<file path="src/rtl/hcsr04_pkg.sv">
// hcsr04_pkg: shared types, default constants and helpers for the HC-SR04 distance filter.
//   state_t        : measurement FSM states (IDLE, MEAS, CAPT)
//   MAX_CM_DEF     : default upper bound of an accepted distance, cm
//   TIMEOUT_US_DEF : default watchdog limit in 1 us ticks
//   sat_inc8       : 8-bit increment that holds at 255
package hcsr04_pkg;

    typedef enum logic [1:0] {IDLE, MEAS, CAPT} state_t;

    localparam int MAX_CM_DEF     = 400;
    localparam int TIMEOUT_US_DEF = 30000;

    function automatic logic [7:0] sat_inc8(input logic [7:0] v);
        return (v == 8'hFF) ? v : v + 8'd1;
    endfunction

endpackage

</file>
<file path="src/rtl/hcsr04_avg_ring.sv">
// hcsr04_avg_ring: ring buffer with running sum producing a moving average of accepted samples.
//   PCLK        in   clock
//   PRESET      in   synchronous reset, active-low
//   clr         in   synchronous soft clear, active-high
//   i_wr        in   accept strobe, one cycle per accepted sample
//   i_din       in   sample written on i_wr
//   o_avg       out  registered average, updated the cycle after i_wr
//   o_valid     out  window filled since reset/clear (sticky)
//   o_upd       out  high on the cycle o_avg/o_valid load their next values
//   o_avg_nxt   out  value o_avg takes on the o_upd edge
//   o_valid_nxt out  value o_valid takes on the o_upd edge
module hcsr04_avg_ring #(
    parameter int DIST_W   = 9,
    parameter int WIN_LOG2 = 2
) (
    input  logic              PCLK,
    input  logic              PRESET,
    input  logic              clr,
    input  logic              i_wr,
    input  logic [DIST_W-1:0] i_din,
    output logic [DIST_W-1:0] o_avg,
    output logic              o_valid,
    output logic              o_upd,
    output logic [DIST_W-1:0] o_avg_nxt,
    output logic              o_valid_nxt
);
    localparam int                WIN_N = 1 << WIN_LOG2;
    localparam logic [WIN_LOG2:0] WIN   = (WIN_LOG2 + 1)'(WIN_N);

    logic [DIST_W-1:0]          r_buf [WIN_N];
    logic [DIST_W+WIN_LOG2-1:0] r_sum;
    logic [WIN_LOG2:0]          r_fill;
    logic [WIN_LOG2-1:0]        r_ptr;
    logic                       r_upd;
    logic [DIST_W-1:0]          r_avg;
    logic                       r_valid;
    logic [DIST_W+WIN_LOG2-1:0] w_din_x;
    logic [DIST_W+WIN_LOG2-1:0] w_old_x;

    assign w_din_x     = {{WIN_LOG2{1'b0}}, i_din};
    assign w_old_x     = {{WIN_LOG2{1'b0}}, r_buf[r_ptr]};
    assign o_avg_nxt   = r_sum[DIST_W+WIN_LOG2-1:WIN_LOG2];
    assign o_valid_nxt = r_valid | (r_fill == WIN);
    assign o_avg       = r_avg;
    assign o_valid     = r_valid;
    assign o_upd       = r_upd;

    always_ff @(posedge PCLK) begin
        if (!PRESET || clr) begin
            for (int i = 0; i < WIN_N; i++) r_buf[i] <= '0;
            r_sum   <= '0;
            r_fill  <= '0;
            r_ptr   <= '0;
            r_upd   <= 1'b0;
            r_avg   <= '0;
            r_valid <= 1'b0;
        end else begin
            r_upd <= i_wr;
            if (i_wr) begin
                // Swap the oldest sample out of the running sum; the sum cannot overflow.
                r_buf[r_ptr] <= i_din;
                r_sum        <= r_sum + w_din_x - w_old_x;
                r_ptr        <= r_ptr + 1'b1;
                r_fill       <= (r_fill == WIN) ? r_fill : r_fill + 1'b1;
            end
            if (r_upd) begin
                r_avg   <= o_avg_nxt;
                r_valid <= o_valid_nxt;
            end
        end
    end

endmodule

</file>
<file path="src/rtl/hcsr04_dist_filter.sv">
// hcsr04_dist_filter: measurement-cycle FSM with watchdog, range check, moving average and
// hysteretic proximity alarm for the HC-SR04 ranging core.
// Optional macro HCSR04_FILT_MINMAX_EN enables min/max tracking of accepted samples.
//   PCLK         in   clock
//   PRESET       in   synchronous reset, active-low
//   tick_1us     in   1 us strobe
//   meas_start   in   trigger level; rising edge starts a measurement
//   meas_done    in   done strobe; dist_in valid the following cycle
//   dist_in      in   distance, cm
//   clr          in   synchronous soft clear, active-high (overrides everything)
//   thresh       in   alarm threshold, cm
//   avg_out      out  moving average
//   avg_valid    out  window filled since reset/clr
//   alarm        out  proximity alarm
//   timeout_cnt  out  saturating watchdog timeout count
//   reject_cnt   out  saturating out-of-range count
//   min_out      out  min accepted sample (macro only, else 0)
//   max_out      out  max accepted sample (macro only, else 0)
module hcsr04_dist_filter
    import hcsr04_pkg::*;
#(
    parameter int DIST_W     = 9,
    parameter int WIN_LOG2   = 2,
    parameter int TIMEOUT_US = TIMEOUT_US_DEF,
    parameter int MAX_CM     = MAX_CM_DEF,
    parameter int HYST_CM    = 2
) (
    input  logic              PCLK,
    input  logic              PRESET,
    input  logic              tick_1us,
    input  logic              meas_start,
    input  logic              meas_done,
    input  logic [DIST_W-1:0] dist_in,
    input  logic              clr,
    input  logic [DIST_W-1:0] thresh,
    output logic [DIST_W-1:0] avg_out,
    output logic              avg_valid,
    output logic              alarm,
    output logic [7:0]        timeout_cnt,
    output logic [7:0]        reject_cnt,
    output logic [DIST_W-1:0] min_out,
    output logic [DIST_W-1:0] max_out
);
    localparam int                TW    = $clog2(TIMEOUT_US);
    localparam logic [TW-1:0]     TLAST = TW'(TIMEOUT_US - 1);
    localparam logic [DIST_W-1:0] MAX_V = DIST_W'(MAX_CM);
    localparam logic [DIST_W:0]   HYST  = (DIST_W + 1)'(HYST_CM);

    state_t            r_state;
    logic              r_prev;
    logic [TW-1:0]     r_tcnt;
    logic [7:0]        r_to;
    logic [7:0]        r_rej;
    logic              r_alarm;
    logic              w_acc;
    logic              w_upd;
    logic [DIST_W-1:0] w_avg_nxt;
    logic              w_valid_nxt;
    logic [DIST_W:0]   w_release;

    assign w_acc       = (r_state == CAPT) && (dist_in <= MAX_V);
    // One extra bit so thresh + HYST_CM never wraps.
    assign w_release   = {1'b0, thresh} + HYST;
    assign timeout_cnt = r_to;
    assign reject_cnt  = r_rej;
    assign alarm       = r_alarm;

    hcsr04_avg_ring #(.DIST_W(DIST_W), .WIN_LOG2(WIN_LOG2)) u_ring (
        .PCLK        (PCLK),
        .PRESET      (PRESET),
        .clr         (clr),
        .i_wr        (w_acc),
        .i_din       (dist_in),
        .o_avg       (avg_out),
        .o_valid     (avg_valid),
        .o_upd       (w_upd),
        .o_avg_nxt   (w_avg_nxt),
        .o_valid_nxt (w_valid_nxt)
    );

    always_ff @(posedge PCLK) begin
        if (!PRESET || clr) begin
            r_state <= IDLE;
            r_prev  <= 1'b0;
            r_tcnt  <= '0;
            r_to    <= '0;
            r_rej   <= '0;
            r_alarm <= 1'b0;
        end else begin
            r_prev <= meas_start;
            case (r_state)
                IDLE: if (meas_start && !r_prev) begin
                    r_state <= MEAS;
                    r_tcnt  <= '0;
                end
                // Done is tested first so it wins over a coincident timeout.
                MEAS: if (meas_done) r_state <= CAPT;
                      else if (tick_1us) begin
                          if (r_tcnt == TLAST) begin
                              r_state <= IDLE;
                              r_to    <= sat_inc8(r_to);
                          end else r_tcnt <= r_tcnt + 1'b1;
                      end
                CAPT: begin
                    r_state <= IDLE;
                    if (!w_acc) r_rej <= sat_inc8(r_rej);
                end
                default: r_state <= IDLE;
            endcase
            // Alarm follows the average being loaded this cycle, not the stale one.
            if (w_upd)
                r_alarm <= (w_valid_nxt && (w_avg_nxt < thresh)) ? 1'b1 :
                           ({1'b0, w_avg_nxt} >= w_release) ? 1'b0 : r_alarm;
        end
    end

`ifdef HCSR04_FILT_MINMAX_EN
    logic [DIST_W-1:0] r_min;
    logic [DIST_W-1:0] r_max;
    logic [DIST_W-1:0] r_smp;
    logic              r_have;

    assign min_out = r_min;
    assign max_out = r_max;

    always_ff @(posedge PCLK) begin
        if (clr) begin
            r_min  <= '0;
            r_max  <= '0;
            r_smp  <= '0;
            r_have <= 1'b0;
        end else if (!PRESET) begin
            r_min  <= '1;
            r_max  <= '0;
            r_smp  <= '0;
            r_have <= 1'b0;
        end else begin
            if (w_acc) r_smp <= dist_in;
            // The first sample after reset/clr loads both bounds regardless of their reset value.
            if (w_upd) begin
                r_have <= 1'b1;
                r_min  <= (!r_have || r_smp < r_min) ? r_smp : r_min;
                r_max  <= (!r_have || r_smp > r_max) ? r_smp : r_max;
            end
        end
    end
`else
    assign min_out = '0;
    assign max_out = '0;
`endif

endmodule

</file>
<file path="config.mk">
export PLATFORM = asap7
export DESIGN_NAME = hcsr04_dist_filter
export DESIGN_NICKNAME = d
export VERILOG_FILES = /design/src/rtl/hcsr04_pkg.sv /design/src/rtl/hcsr04_avg_ring.sv /design/src/rtl/hcsr04_dist_filter.sv
export SDC_FILE = /design/constraint.sdc
export NUM_CORES = 1
export LEC_CHECK = 0
export BUFFER_PORTS_ARGS = -buffer_cell BUFx4_ASAP7_75t_R
export CAP_MARGIN = 20
export CORE_MARGIN = 1
export CORE_UTILIZATION = 55
export CORNER = TC
export CTS_BUF_LIST = BUFx8_ASAP7_75t_R
export DETAILED_ROUTE_END_ITERATION = 8
export PLACE_DENSITY = 0.78
export SYNTH_ARGS = -nofsm -noshare
export SYNTH_HDL_FRONTEND = slang
export SYNTH_SLANG_ARGS = --single-unit
</file>
<file path="constraint.sdc">
# times in ps, capacitances in fF
create_clock -name PCLK -period 1060 [get_ports PCLK]
set_clock_uncertainty 10 [all_clocks]
set_input_delay 0 -clock PCLK [delete_from_list [all_inputs] [get_ports PCLK]]
set_output_delay 0 -clock PCLK [all_outputs]
set_load 0.5 [all_outputs]
</file>
-- Yosys cells after proc, flatten, opt, wreduce, memory -nomap -nowiden
Memories as Yosys holds them, arrays and structs flattened. A register that Yosys moved wholly into a read port is not among the register bits.
Cells that the tools add are included.
- add/sub/neg operators: 8
- $lt $le $gt $ge: 3
- equality and inequality tests: 12
- mux-type cells: 22
- bitwise logic cells: 6
- reduce and logical (&&, ||, !) cells: 16
- operators with widths (operator ; count):
    15-bit two-way mux ; 4
    15-bit one-hot mux with 2 select lines ; 1
    8-bit by 1-bit adder with 8-bit output, second input constant ; 2
    8-bit equality test, second input constant ; 2
    15-bit by 1-bit adder with 15-bit output, second input constant ; 1
    15-bit equality test, second input constant ; 1
    2-bit two-way mux ; 7
    11-bit by 9-bit adder with 11-bit output ; 1
    11-bit by 9-bit subtractor with 11-bit output ; 1
    9-bit by 2-bit adder with 10-bit output, second input constant ; 1
    9-bit by 10-bit greater-or-equal comparator with 1-bit output ; 1
    5-bit AND reduction ; 2
    9-bit less-or-equal comparator, second input constant ; 1
    9-bit less-than comparator ; 1
    9-bit two-way mux ; 1
    9-bit OR reduction ; 1
    1-bit two-way mux ; 8
    2-bit != test, second input constant ; 4
    3-bit != test, second input constant ; 2
    3-bit AND reduction ; 2
    1-bit NOT ; 5
    2-bit one-hot mux with 2 select lines ; 1
    2-bit AND reduction ; 2
    2-bit nonzero test ; 2
    10 further kinds ; 13
- bits in registers: 62
- memory bits (writable): 36
- input bits: 24
- output and inout port bits: 45
- logic and storage cells: 80
- memories kept: 1
- memory list (name ; depth ; width ; rd ports ; clocked after memory_dff ; wr ports ; RTL line ; RTL):
    u_ring.r_buf ; 4 ; 9 ; 1 ; 1 ; 4 ; hcsr04_avg_ring.sv:30 ; logic [DIST_W-1:0] r_buf [WIN_N];

-- Longest topological paths before layout
Gate-level depths: netlist (run 1).
- depth after elaboration: 7
- depth in mapped cells: 17
- gate-level depth less buffers: 15

-- Modules after synthesis
A second synthesis (run 1) with hierarchy kept.
- cell total of the unflattened synthesis: 747
- area, all modules: 87.655 sq um
- modules (own cells, without submodules) (module ; instances ; cells each ; area each (sq um) ; seq. area each (sq um)):
    hcsr04_avg_ring ; 1 ; 440 ; 52.328 ; 18.954
    hcsr04_dist_filter ; 1 ; 307 ; 35.327 ; 10.206

-- Worst setup path after synthesis (run 1)
OpenSTA, ideal clock, no wires.
- path kind: flip-flop to flip-flop
- start: register with a tool-made name
- end: register u_ring.r_sum[10]
- library setup time: 17.2 ps
- arrival: 577.9 ps
- required time: 1032.8 ps
- setup slack: 454.9 ps
- cell stages (with the launch flop): 17
- buffers on the path: 2
- period minus slack after synthesis: 605.1 ps
- cell sequence: DFFHQNx1 BUFx2 BUFx2 OA211x2 AO21x1 FAx1 INVx1 FAx1 MAJx2 AO221x1 AO22x1 MAJx2 MAJx2 AND5x1 OR4x1 XNOR2x2 AND2x2
- RTL lines (element ; RTL line ; RTL):
    end signal, assigned ; hcsr04_avg_ring.sv:62 ; r_sum <= r_sum + w_din_x - w_old_x;
    end, declared ; hcsr04_avg_ring.sv:31 ; logic [DIST_W+WIN_LOG2-1:0] r_sum;

==> metrics.log, run 1 <==
[metrics] result of the run: complete, no violations
[metrics] Diodes inserted: 0
[metrics] Worst Path Class, Setup: reg -> reg
[metrics] die boundary width: 14.21 um
[metrics] num rows: 44
[metrics] fraction of final layout cells with drive strength greater than 1: 0.3434
[metrics] total M3 wirelength after detailed routing: 751 um
[metrics] sequential share of the synthesized area: 0.3554
[metrics] Critical Path Most Common Cell: MAJx2_ASAP7_75t_R
[metrics] synthesis-to-layout area growth: 11.39%
[metrics] startpoint type of the worst setup path: flip-flop
[metrics] number of buffers inserted by port buffering: 50
[metrics] global-route wire length before repair: 2456 um
[metrics] CTS clock-pin slew for the worst setup and hold paths: 20 ps
[metrics] cell types with the highest counts after synthesis: 100 x DFFHQNx1_ASAP7_75t_R, 87 x INVx1_ASAP7_75t_R, 70 x NAND2x1_ASAP7_75t_R
[metrics] total number of clock tree sinks: 100
[metrics] Total Neg Setup Slack: 0 ps
[metrics] slowest CP cell: FAx1_ASAP7_75t_R
[metrics] weighted congestion reported at the end of routability-driven placement: 0.5917
[metrics] overall via count from detail_route: 5838
[metrics] syn avg cell area: 0.1241 um^2
[metrics] Area contributors post-synth: DFFHQNx1_ASAP7_75t_R 36%, NAND2x1_ASAP7_75t_R 7.5%, OA211x2_ASAP7_75t_R 7.1%, INVx1_ASAP7_75t_R 4.6%, XNOR2x2_ASAP7_75t_R 4.3%
[metrics] via density per instance: 7.181
[metrics] final-report max-slew violation count: 0
[metrics] Detailed Routing Iterations Pass 1: 4
[metrics] total CTS buffers: 9
[metrics] clock root cell: BUFx8_ASAP7_75t_R
[metrics] Gates resized, CTS repair: 0
[metrics] maximum number of pins on one net before global-route repair: 77
[metrics] floorplan die height: 14.21 um
[metrics] critical path cell sequence: INVx1 -> OA211x2 -> AO21x1 -> FAx1 -> INVx1 -> FAx1 -> MAJx2 -> AO221x1 -> AO22x1 -> MAJx2 -> MAJx2 -> AND5x1 -> OR4x1 -> XNOR2x2 -> AND2x2
[metrics] later-pin clock latency in the skew report: 56 ps
[metrics] leakage power total: 86.67 nW
[metrics] tightest slew margin relative to the limit: 0.2325
[metrics] data arrival time of the worst path: 697 ps
[metrics] category of the worst setup path capture point: flip-flop
[metrics] Layout Utilization: 0.6332
[metrics] unrepaired setup endpoints after global routing: false
[metrics] detailed-routed wire length on M4: 140 um
[metrics] Crit Path Max Fanout: 11
[metrics] number of library cell types mapped by synthesis: 37
[metrics] Core Area: 144.3 um^2
[metrics] final period utilization: 0.6264
[metrics] number of max-cap violations: 0
[metrics] routed wire length: 1518 um
[metrics] vias in the first global route: 5323
[metrics] count of filler cells inserted in the layout: 739
[metrics] worst IR drop on VDD: 0.7574 mV
[metrics] post-synthesis register bit count: 100
[metrics] level count of the clock H-tree: 3
[metrics] Antenna Nets Post-Route: 0
[metrics] Final min period: 664.0 ps
[metrics] post-CTS setup buffers: 0
[metrics] number of standard cells after synthesis: 661
[metrics] clock tree from TritonCTS: done
[metrics] detail-routed net length per standard cell: 1.867 um
[metrics] share of async-settable or async-resettable flops after synthesis: 0
[metrics] Synth top area share: 0.3554
[metrics] count of yosys warnings during synthesis: 1
[metrics] most common cell in the netlist: DFFHQNx1_ASAP7_75t_R
[metrics] die footprint: 202.0 um^2
[metrics] number of buffers on the longest clock path: 2
[metrics] total setup violations reported at the end of the flow: 0
[metrics] detailed placer's ending HPWL: 1098 um
[metrics] starting density of the core: 0.5685
[metrics] Worst-Margin Slew: 245.6 ps
[metrics] GRT overflow: 0
[metrics] M2 Wirelength: 585 um
[metrics] number of hold violations in the final report: 0
[metrics] top_reg_cell synth: DFFHQNx1_ASAP7_75t_R
[metrics] DRT iter0 DRCs: 201
[metrics] Hold/Removal Path Class: in -> reg
[metrics] ratio of total power to cell area: 2259 nW/um^2
[metrics] Highest Clock Rate: 1.506 GHz
[metrics] global-route total usage across every layer: 0.09438
[metrics] count of hold-fix buffers inserted at cts: 30
[metrics] NumNets Final: 754
[metrics] I/O pin cnt: 69
[metrics] DRC violation count after routing: 0
[metrics] cell accounting for the most synthesized area: DFFHQNx1_ASAP7_75t_R
[metrics] maximum cell stage delay along the critical path: 90 ps
[metrics] Post-Synthesis Cell Area: 82.06 um^2
[metrics] critical path data required time: 1093 ps
through the flow:
stage	cell area [um^2]	setup WS [ps]	total power (W)	hold WS (ps)	std cells
2_1_floorplan	82.80	454.9	0.0001346	-8.148	678
3_3_place_gp	86.94	415.6	0.0001376	19.55	768
3_5_place_dp	86.94	404.6	0.0001379	19.60	768
4_1_cts	91.40	399.6	0.0002074	1.134	813
5_1_grt	91.40	372.2	0.0002117	1.789	813
6_report	91.40	396.0	0.0002064	2.897	813
path summary, 6_finish.rpt:
kind	slack (ps)	start	endpoint	depth (start not counted)
max	396	flip-flop	u_ring.r_sum[10]$_SDFFE_PP0P_	15
min	3	meas_start	r_state[0]$_SDFFE_PP0P_	4
max reg2reg	396	flip-flop	u_ring.r_sum[10]$_SDFFE_PP0P_	15
min reg2reg	43	r_tcnt[3]$_SDFFE_PP0P_	r_tcnt[3]$_SDFFE_PP0P_	1
kinds of logic (layout without fill, tap and decap cells):
family          after synthesis  count (layout)  share of synthesized area
simple gates                229             229                     0.2552
compound gates              149             149                     0.2066
buf+inv                     136             183                    0.09044
flops                       100             100                     0.3554
xor+xnor                     29              29                    0.05668
fa+ha+maj                    17              17                    0.03518
other cells                   1              18                  0.0005330
sequential cells by signal, indices dropped and copies added, names as in the netlist, named ones only:
name,flops
u_ring.r_fill,3
u_ring.r_sum,11
u_ring.o_valid,1
r_state,2
reject_cnt,8
u_ring.r_ptr,2
r_tcnt,15
u_ring.r_buf,36
u_ring.o_avg,9
u_ring.o_upd,1
r_prev,1
alarm,1
timeout_cnt,8
report_power, final:
part / total (W) / leakage [nW] / switching (W) / internal [W]
clock network: 0.0000708 / 2.68 / 0.0000393 / 0.0000316
logic: 0.0000236 / 62.1 / 0.0000118 / 0.0000117
registers: 0.000112 / 21.9 / 0.000000305 / 0.000112
total: 0.000206 / 86.7 / 0.0000514 / 0.000155
routing by layer:
layer,part of all wire,global-route usage
M3,0.49,0.1879
M5,0.026,0.02803
M7,0,0
M6,0,0
M2,0.39,0.2187
M4,0.092,0.02426
final cells by class:
class	count	area, um^2	share of cell area
multi-input combinational	424	45.43	0.4970
clock buffer	9	1.575	0.01723
tie	18	0.7873	0.008614
sequential	100	29.16	0.3190
tap	88	2.566	0.02807
clock inverter	6	0.6998	0.007657
timing repair buffer	81	7.377	0.08071
inverter	87	3.805	0.04163
placed cells by master, fill, tap and decap left out, types with 4 or more instances in the layout:
| cell | instances |
|---|---|
| AOI21x1_ASAP7_75t_R | 5 |
| NAND2x1_ASAP7_75t_R | 70 |
| OAI21x1_ASAP7_75t_R | 19 |
| TIELOx1_ASAP7_75t_R | 18 |
| XOR2x2_ASAP7_75t_R | 7 |
| DFFHQNx1_ASAP7_75t_R | 100 |
| BUFx4_ASAP7_75t_R | 50 |
| AO221x1_ASAP7_75t_R | 5 |
| OA21x2_ASAP7_75t_R | 12 |
| OA211x2_ASAP7_75t_R | 50 |
| BUFx8_ASAP7_75t_R | 9 |
| INVx1_ASAP7_75t_R | 87 |
| MAJx2_ASAP7_75t_R | 8 |
| AND3x1_ASAP7_75t_R | 40 |
| XNOR2x2_ASAP7_75t_R | 22 |
| OR4x1_ASAP7_75t_R | 11 |
| AND4x1_ASAP7_75t_R | 5 |
| AO22x1_ASAP7_75t_R | 5 |
| OR5x1_ASAP7_75t_R | 9 |
| NOR2x1_ASAP7_75t_R | 13 |
| OA22x2_ASAP7_75t_R | 4 |
| OR3x1_ASAP7_75t_R | 28 |
| FAx1_ASAP7_75t_R | 9 |
| OR2x2_ASAP7_75t_R | 13 |
| AND2x2_ASAP7_75t_R | 32 |
| BUFx2_ASAP7_75t_R | 30 |
| AO21x1_ASAP7_75t_R | 39 |
worst max-delay path: cells and delay by family, from the launching register on:
family | cells | cell delay, ps
AO/OA/AOI/OAI | 4 | 141
flip-flops | 1 | 83
XOR/XNOR | 1 | 29
buffers and inverters | 2 | 72
adder cells (fa/ha/maj) | 5 | 228
AND/OR/NAND/NOR | 3 | 87
Power figures use the tool's default switching activity.
==> inputs of run 2 (changes only) <==
--- a/config.mk
+++ b/config.mk
@@ -12,7 +12,7 @@
 export CORNER = TC
 export CTS_BUF_LIST = BUFx8_ASAP7_75t_R
 export DETAILED_ROUTE_END_ITERATION = 8
-export PLACE_DENSITY = 0.78
+export PLACE_DENSITY = 0.81
 export SYNTH_ARGS = -nofsm -noshare
 export SYNTH_HDL_FRONTEND = slang
 export SYNTH_SLANG_ARGS = --single-unit
==> constraint.sdc (replaced) <==
# times in ps, capacitances in fF
create_clock -name PCLK -period 598 [get_ports PCLK]
set_clock_uncertainty 10 [all_clocks]
set_input_delay 0 -clock PCLK [delete_from_list [all_inputs] [get_ports PCLK]]
set_output_delay 0 -clock PCLK [all_outputs]
set_load 0.5 [all_outputs]
==> run 2 against run 1 <==
Combinational power increased by 82%. Worst setup slack got worse by 380 ps. Flip-flop and latch count unchanged. Via count increased by 1.1%. Critical endpoint unchanged.
==> metrics.log, run 2 (synthesized netlist as in run 1, its figures left out) <==
[metrics] tightest slew margin relative to the limit: 0.3167
[metrics] Hold Path Cell Cnt: 4
[metrics] data arrival time of the worst path: 611 ps
[metrics] via density per instance: 7.145
[metrics] Hold/Removal Path Class: in -> reg
[metrics] flip-flop count of the largest register, all copies and words added: 36
[metrics] M4 track demand over resource in global routing: 0.02706
[metrics] Crit Reg-Reg Endpoint: u_ring.r_sum[10]$_SDFFE_PP0P_
[metrics] level count of the clock H-tree: 3
[metrics] final-report max-slew violation count: 0
[metrics] Crit Path Max Fanout: 11
[metrics] Worst-Margin Slew: 218.6 ps
[metrics] ratio of total power to cell area: 4079 nW/um^2
[metrics] number of hold violations in the final report: 0
[metrics] count of filler cells inserted in the layout: 738
[metrics] synthesis-to-layout area growth: 13.08%
[metrics] clock tree from TritonCTS: done
[metrics] most used cells in the layout excluding fill and tap cells: 100 x DFFHQNx1_ASAP7_75t_R, 88 x INVx1_ASAP7_75t_R, 70 x NAND2x1_ASAP7_75t_R, 50 x OA211x2_ASAP7_75t_R, 50 x BUFx4_ASAP7_75t_R
[metrics] routed wire length: 1523 um
[metrics] clock root cell: BUFx8_ASAP7_75t_R
[metrics] Sequential Power Share: 0.524
[metrics] Int Pwr: 0.0002863 W
[metrics] category of the worst setup path capture point: flip-flop
[metrics] CTS clock-pin slew for the worst setup and hold paths: 18 ps
[metrics] critical path cell sequence: BUFx6f -> BUFx3 -> NAND2x1 -> OA211x2 -> AO21x1 -> FAx1 -> AND2x2 -> AO221x1 -> AO22x1 -> MAJx2 -> MAJx2 -> AND5x1 -> OR4x1 -> XNOR2x2 -> AND2x2
[metrics] vias in the first global route: 5502
[metrics] die boundary width: 14.21 um
[metrics] NumNets Final: 766
[metrics] unrepaired setup endpoints after global routing: false
[metrics] num rows: 44
[metrics] startpoint type of the worst setup path: flip-flop
[metrics] maximum cell stage delay along the critical path: 87 ps
[metrics] Antenna Nets Post-Route: 0
[metrics] overall via count from detail_route: 5902
[metrics] part of the total power dissipated in the clock network: 0.362
[metrics] reported net switching power: 0.00009211 W
[metrics] number of buffers on the longest clock path: 2
[metrics] DRC violation count after routing: 0
[metrics] DRT iter0 DRCs: 181
[metrics] starting density of the core: 0.5685
[metrics] Comb pwr share: 0.114
[metrics] slowest CP cell: FAx1_ASAP7_75t_R
[metrics] largest register by flop count: u_ring.r_buf
[metrics] maximum number of pins on one net before global-route repair: 61
[metrics] M3 Use GR: 0.1898
[metrics] area after detailed placement: 87.79 um^2
[metrics] total setup violations reported at the end of the flow: 0
[metrics] weighted congestion reported at the end of routability-driven placement: 0.5759
[metrics] Endpoint, Worst Hold: u_ring.r_buf[0][6]$_SDFFCE_PN0P_
[metrics] GRT overflow: 0
[metrics] Worst Path Class, Setup: reg -> reg
[metrics] Most Used Layer, Global Route: M2
[metrics] cell area after layout: 92.79 um^2
[metrics] Core Area: 144.3 um^2
[metrics] detailed placer's ending HPWL: 1124 um
[metrics] total number of clock tree sinks: 100
[metrics] number of max-cap violations: 0
[metrics] leading cell type in the layout, fill and taps excluded: DFFHQNx1_ASAP7_75t_R
[metrics] critical path data required time: 632 ps
[metrics] global-route wire length before repair: 2490 um
[metrics] result of the run: complete, no violations
[metrics] fraction of final layout cells with drive strength greater than 1: 0.3537
[metrics] global-route total usage across every layer: 0.09555
[metrics] final period utilization: 0.9658
[metrics] Final min period: 577.6 ps
[metrics] M2 Resource Use GR: 0.2183
[metrics] number of buffers inserted by port buffering: 50
[metrics] R2R setup slack: 20 ps
[metrics] Min-Delay Startpoint: dist_in[6]
[metrics] cell depth of the worst flop-to-flop path: 15
[metrics] I/O pin cnt: 69
[metrics] detail-routed net length per standard cell: 1.844 um
[metrics] later-pin clock latency in the skew report: 56 ps
[metrics] Regs by FF count: u_ring.r_buf x36, r_tcnt x15, u_ring.r_sum x11
[metrics] worst IR drop on VDD: 1.568 mV
[metrics] switching part of the total power: 0.2434
[metrics] number of cells in the design after placement: 777
[metrics] floorplan die height: 14.21 um
[metrics] leakage power total: 88.94 nW
[metrics] total CTS buffers: 9
[metrics] Diodes inserted: 0
[metrics] non-filler cells, final: 826
[metrics] die footprint: 202.0 um^2
[metrics] Highest Clock Rate: 1.731 GHz
[metrics] Detailed Routing Iterations Pass 1: 4
## run 2: cell types whose count changed in the layout (fill, tap and decap cells not counted)
cell	before	now
INVx1_ASAP7_75t_R	87	88
INVx6_ASAP7_75t_R	0	1
BUFx2_ASAP7_75t_R	30	31
INVx3_ASAP7_75t_R	2	1
BUFx8_ASAP7_75t_R	9	11
INVx2_ASAP7_75t_R	2	1
INVx4_ASAP7_75t_R	1	0
BUFx6f_ASAP7_75t_R	0	1
BUFx3_ASAP7_75t_R	1	11
## run 2: layout make-up
class	count	area [um^2]	area share
multi-input cells	424	45.43	0.4896
clock buffers	11	1.925	0.02074
well taps	88	2.566	0.02766
clock inverters	5	0.6415	0.006914
flip-flops and latches	100	29.16	0.3143
repair buffers	93	8.471	0.09129
inverters	87	3.805	0.04101
tie cells	18	0.7873	0.008485
## run 2: per-layer routing
metal,vias up,wire (um)
M1,2343,-
M2,3194,579
M3,323,745
M4,42,155
M5,0,43
M6,0,0
M7,-,0
## run 2: what timing repair did
item,CTS,global route
pin swaps,1,1
setup buffers,1,1
endpoints found under the hold margin,43,0
setup endpoints to repair,1,1
resized for setup,0,0
hold buffers,31,0
## run 2: power by group through the flow
stage / registers, W / logic (W) / clock network [W]
final: 0.000198 / 0.0000430 / 0.000137
after global routing: 0.000198 / 0.0000451 / 0.000145
after CTS: 0.000199 / 0.0000428 / 0.000138
after detailed placement: 0.000206 / 0.0000391 / 0
after global placement: 0.000206 / 0.0000385 / 0
after floorplan: 0.000206 / 0.0000325 / 0
## run 2: worst max-delay path by stage
| stage | cells after the start | slack [ps] | end | start |
|---|---|---|---|---|
| 3_5_place_dp | 16 | -4 | u_ring.r_sum[10]$_SDFFE_PP0P_ | flip-flop |
| 2_1_floorplan | 16 | 5 | u_ring.r_sum[10]$_SDFFE_PP0P_ | flip-flop |
| 6_report | 15 | 20 | u_ring.r_sum[10]$_SDFFE_PP0P_ | flip-flop |
| 3_3_place_gp | 16 | 4 | u_ring.r_sum[10]$_SDFFE_PP0P_ | flip-flop |
| 4_1_cts | 15 | 5 | u_ring.r_sum[10]$_SDFFE_PP0P_ | flip-flop |
| 5_1_grt | 15 | 5 | u_ring.r_sum[10]$_SDFFE_PP0P_ | flip-flop |
## run 2: critical path, delay by kind of cell, from the launching register on
family / cells / cell delay [ps]
adders and majority gates: 3 / 155
and+or+nand+nor: 5 / 135
AOI/OAI and AO/OA: 4 / 126
DFF: 1 / 55
buffers and inverters: 2 / 54
xor gates and xnor gates: 1 / 30
## run 2: per-stage QoR
stage,hold WS [ps],total power [W],setup TNS [ps],worst slack (ps),utilization
floorplan,-8.148,0.0002386,0,5.420,-
global placement,19.67,0.0002447,0,4.416,0.6082
detailed placement,19.63,0.0002453,-3.966,-3.966,0.6082
CTS,1.481,0.0003792,0,4.728,0.6422
global route,2.313,0.0003878,0,5.137,0.6428
finish,2.131,0.0003785,0,20.44,0.6428
==> inputs of run 3 (changes only) <==
--- a/config.mk
+++ b/config.mk
@@ -13,6 +13,7 @@
 export CTS_BUF_LIST = BUFx8_ASAP7_75t_R
 export DETAILED_ROUTE_END_ITERATION = 8
 export PLACE_DENSITY = 0.81
+export RECOVER_POWER = 25
 export SYNTH_ARGS = -nofsm -noshare
 export SYNTH_HDL_FRONTEND = slang
 export SYNTH_SLANG_ARGS = --single-unit
==> run 3 against run 2 <==
Critical path depth is the same. Utilization barely moved. Register-to-register slack barely moved. Final cell count stayed put. Hold slack better by 0.12 ps. Non-clock buffer count unchanged. Clock-buffer cell count is the same. Wire length rose by 0.33%. Flip-flop and latch count did not move. Via count decreased by 0.19%. Clock power about the same. Largest power group unchanged. Worst setup slack lost 0.65 ps.
==> metrics.log, run 3 (synthesized netlist as in run 1, its figures left out) <==
[metrics] unrepaired setup endpoints after global routing: false
[metrics] Antenna Nets Post-Route: 0
[metrics] DRC violation count after routing: 0
[metrics] Comb pwr share: 0.114
[metrics] NumNets Final: 766
[metrics] largest register by flop count: u_ring.r_buf
[metrics] final-report max-slew violation count: 0
[metrics] CTS clock-pin slew for the worst setup and hold paths: 18 ps
[metrics] GRT overflow: 0
[metrics] floorplan die height: 14.21 um
[metrics] level count of the clock H-tree: 3
[metrics] via density per instance: 7.132
[metrics] worst IR drop on VDD: 1.568 mV
[metrics] data arrival time of the worst path: 611 ps
[metrics] leakage power total: 88.90 nW
[metrics] later-pin clock latency in the skew report: 56 ps
[metrics] Worst Path Class, Setup: reg -> reg
[metrics] fraction of final layout cells with drive strength greater than 1: 0.3537
[metrics] Power Total: 0.0003785 W
[metrics] DRT iter0 DRCs: 176
[metrics] Diodes inserted: 0
[metrics] detailed placer's ending HPWL: 1124 um
[metrics] Core Area: 144.3 um^2
[metrics] weighted congestion reported at the end of routability-driven placement: 0.5759
[metrics] clock tree from TritonCTS: done
[metrics] clock root cell: BUFx8_ASAP7_75t_R
[metrics] Regs by FF count: u_ring.r_buf x36, r_tcnt x15, u_ring.r_sum x11
[metrics] most used cells in the layout excluding fill and tap cells: 100 x DFFHQNx1_ASAP7_75t_R, 88 x INVx1_ASAP7_75t_R, 70 x NAND2x1_ASAP7_75t_R, 50 x OA211x2_ASAP7_75t_R, 50 x BUFx4_ASAP7_75t_R
[metrics] flip-flop count of the largest register, all copies and words added: 36
[metrics] Sequential Power Share: 0.524
[metrics] number of hold violations in the final report: 0
[metrics] part of the total power dissipated in the clock network: 0.362
[metrics] tightest slew margin relative to the limit: 0.3141
[metrics] Total Neg Setup Slack: 0 ps
[metrics] global-route wire length before repair: 2490 um
[metrics] starting density of the core: 0.5685
[metrics] leading cell type in the layout, fill and taps excluded: DFFHQNx1_ASAP7_75t_R
[metrics] num rows: 44
[metrics] overall via count from detail_route: 5891
[metrics] Gates resized, CTS repair: 0
[metrics] switching part of the total power: 0.2436
[metrics] synthesis-to-layout area growth: 13.06%
[metrics] final period utilization: 0.9669
[metrics] number of buffers inserted by port buffering: 50
[metrics] critical path data required time: 631 ps
[metrics] number of cells in the design after placement: 777
[metrics] total CTS buffers: 9
[metrics] non-filler cells, final: 826
[metrics] routed wire length: 1528 um
[metrics] Int Pwr: 0.0002862 W
[metrics] startpoint type of the worst setup path: flip-flop
[metrics] Crit Path Max Fanout: 11
[metrics] total number of clock tree sinks: 100
[metrics] die boundary width: 14.21 um
[metrics] maximum number of pins on one net before global-route repair: 61
[metrics] category of the worst setup path capture point: flip-flop
[metrics] total setup violations reported at the end of the flow: 0
[metrics] Layout Utilization: 0.6427
[metrics] die footprint: 202.0 um^2
[metrics] ratio of total power to cell area: 4080 nW/um^2
[metrics] Worst-Margin Slew: 219.5 ps
[metrics] Highest Clock Rate: 1.729 GHz
[metrics] I/O pin cnt: 69
[metrics] Detailed Routing Iterations Pass 1: 4
[metrics] global-route total usage across every layer: 0.09555
[metrics] number of max-cap violations: 0
[metrics] Final min period: 578.2 ps
[metrics] reported net switching power: 0.00009220 W
[metrics] detail-routed net length per standard cell: 1.850 um
[metrics] result of the run: complete, no violations
[metrics] vias in the first global route: 5502
[metrics] number of buffers on the longest clock path: 2
[metrics] Hold/Removal Path Class: in -> reg
-- run 3: changes by cell type in the layout (fill, tap and decap cells not counted) --
| cell | previous run | this run |
|---|---|---|
| BUFx2_ASAP7_75t_R | 31 | 32 |
| BUFx3_ASAP7_75t_R | 11 | 10 |
-- run 3: final timing paths --
| path | cells after the start | slack, ps | from | endpoint |
|---|---|---|---|---|
| setup reg to reg | 15 | 20 | flip-flop | u_ring.r_sum[10]$_SDFFE_PP0P_ |
| hold / removal | 4 | 2 | dist_in[6] | u_ring.r_buf[0][6]$_SDFFCE_PN0P_ |
| setup / recovery | 15 | 20 | flip-flop | u_ring.r_sum[10]$_SDFFE_PP0P_ |
| hold reg to reg | 1 | 44 | r_tcnt[3]$_SDFFE_PP0P_ | r_tcnt[3]$_SDFFE_PP0P_ |
-- run 3: area by class of cell --
cell class	instances	area, um^2
well taps	88	2.566
fillers	739	51.57
flip-flops and latches	100	29.16
repair buffers	93	8.456
multi-input cells	424	45.43
clock inverters	5	0.6415
inverters	87	3.805
clock buffers	11	1.925
tie cells	18	0.7873
-- run 3: power groups by stage --
| stage | logic (W) | registers, W | clock network [W] |
|---|---|---|---|
| floorplan | 0.0000325 | 0.000206 | 0 |
| global placement | 0.0000385 | 0.000206 | 0 |
| detailed placement | 0.0000391 | 0.000206 | 0 |
| CTS | 0.0000428 | 0.000199 | 0.000138 |
| global route | 0.0000450 | 0.000198 | 0.000145 |
| finish | 0.0000430 | 0.000198 | 0.000137 |
-- run 3: timing repair --
action,CTS,global route
cloned,0,0
endpoints found under the hold margin,43,0
pin swaps,1,1
endpoints found under the setup margin,1,1
setup buffers,1,1
hold buffers,31,0
-- run 3: critical path, stage by stage, from the launching register on --
cell and delay [ps]:
DFFHQNx1_ASAP7_75t_R 55, BUFx6f_ASAP7_75t_R 23, BUFx3_ASAP7_75t_R 30, NAND2x1_ASAP7_75t_R 11, OA211x2_ASAP7_75t_R 35, AO21x1_ASAP7_75t_R 27
FAx1_ASAP7_75t_R 87, AND2x2_ASAP7_75t_R 37, AO221x1_ASAP7_75t_R 31, AO22x1_ASAP7_75t_R 33, MAJx2_ASAP7_75t_R 31, MAJx2_ASAP7_75t_R 37
AND5x1_ASAP7_75t_R 31, OR4x1_ASAP7_75t_R 37, XNOR2x2_ASAP7_75t_R 30, AND2x2_ASAP7_75t_R 19
-- run 3: metal layers --
metal | up-vias | part of all wire | wire length (um) | GRT usage
M4 | 42 | 0.097 | 148 | 0.02706
M5 | 0 | 0.028 | 43 | 0.03012
M2 | 3199 | 0.38 | 587 | 0.2183
M6 | 0 | 0 | 0 | 0
M3 | 307 | 0.49 | 749 | 0.1898
M1 | 2343 | - | - | -
M7 | - | 0 | 0 | 0
-- run 3: stage by stage --
stage / hold WS [ps] / cell area [um^2] / setup WS (ps)
after CTS: 1.481 / 92.70 / 4.728
after detailed placement: 19.63 / 87.79 / -3.966
after global placement: 19.67 / 87.79 / 4.416
after global routing: 2.313 / 92.77 / 4.926
after floorplan: -8.148 / 82.86 / 5.420
final: 2.255 / 92.77 / 19.79
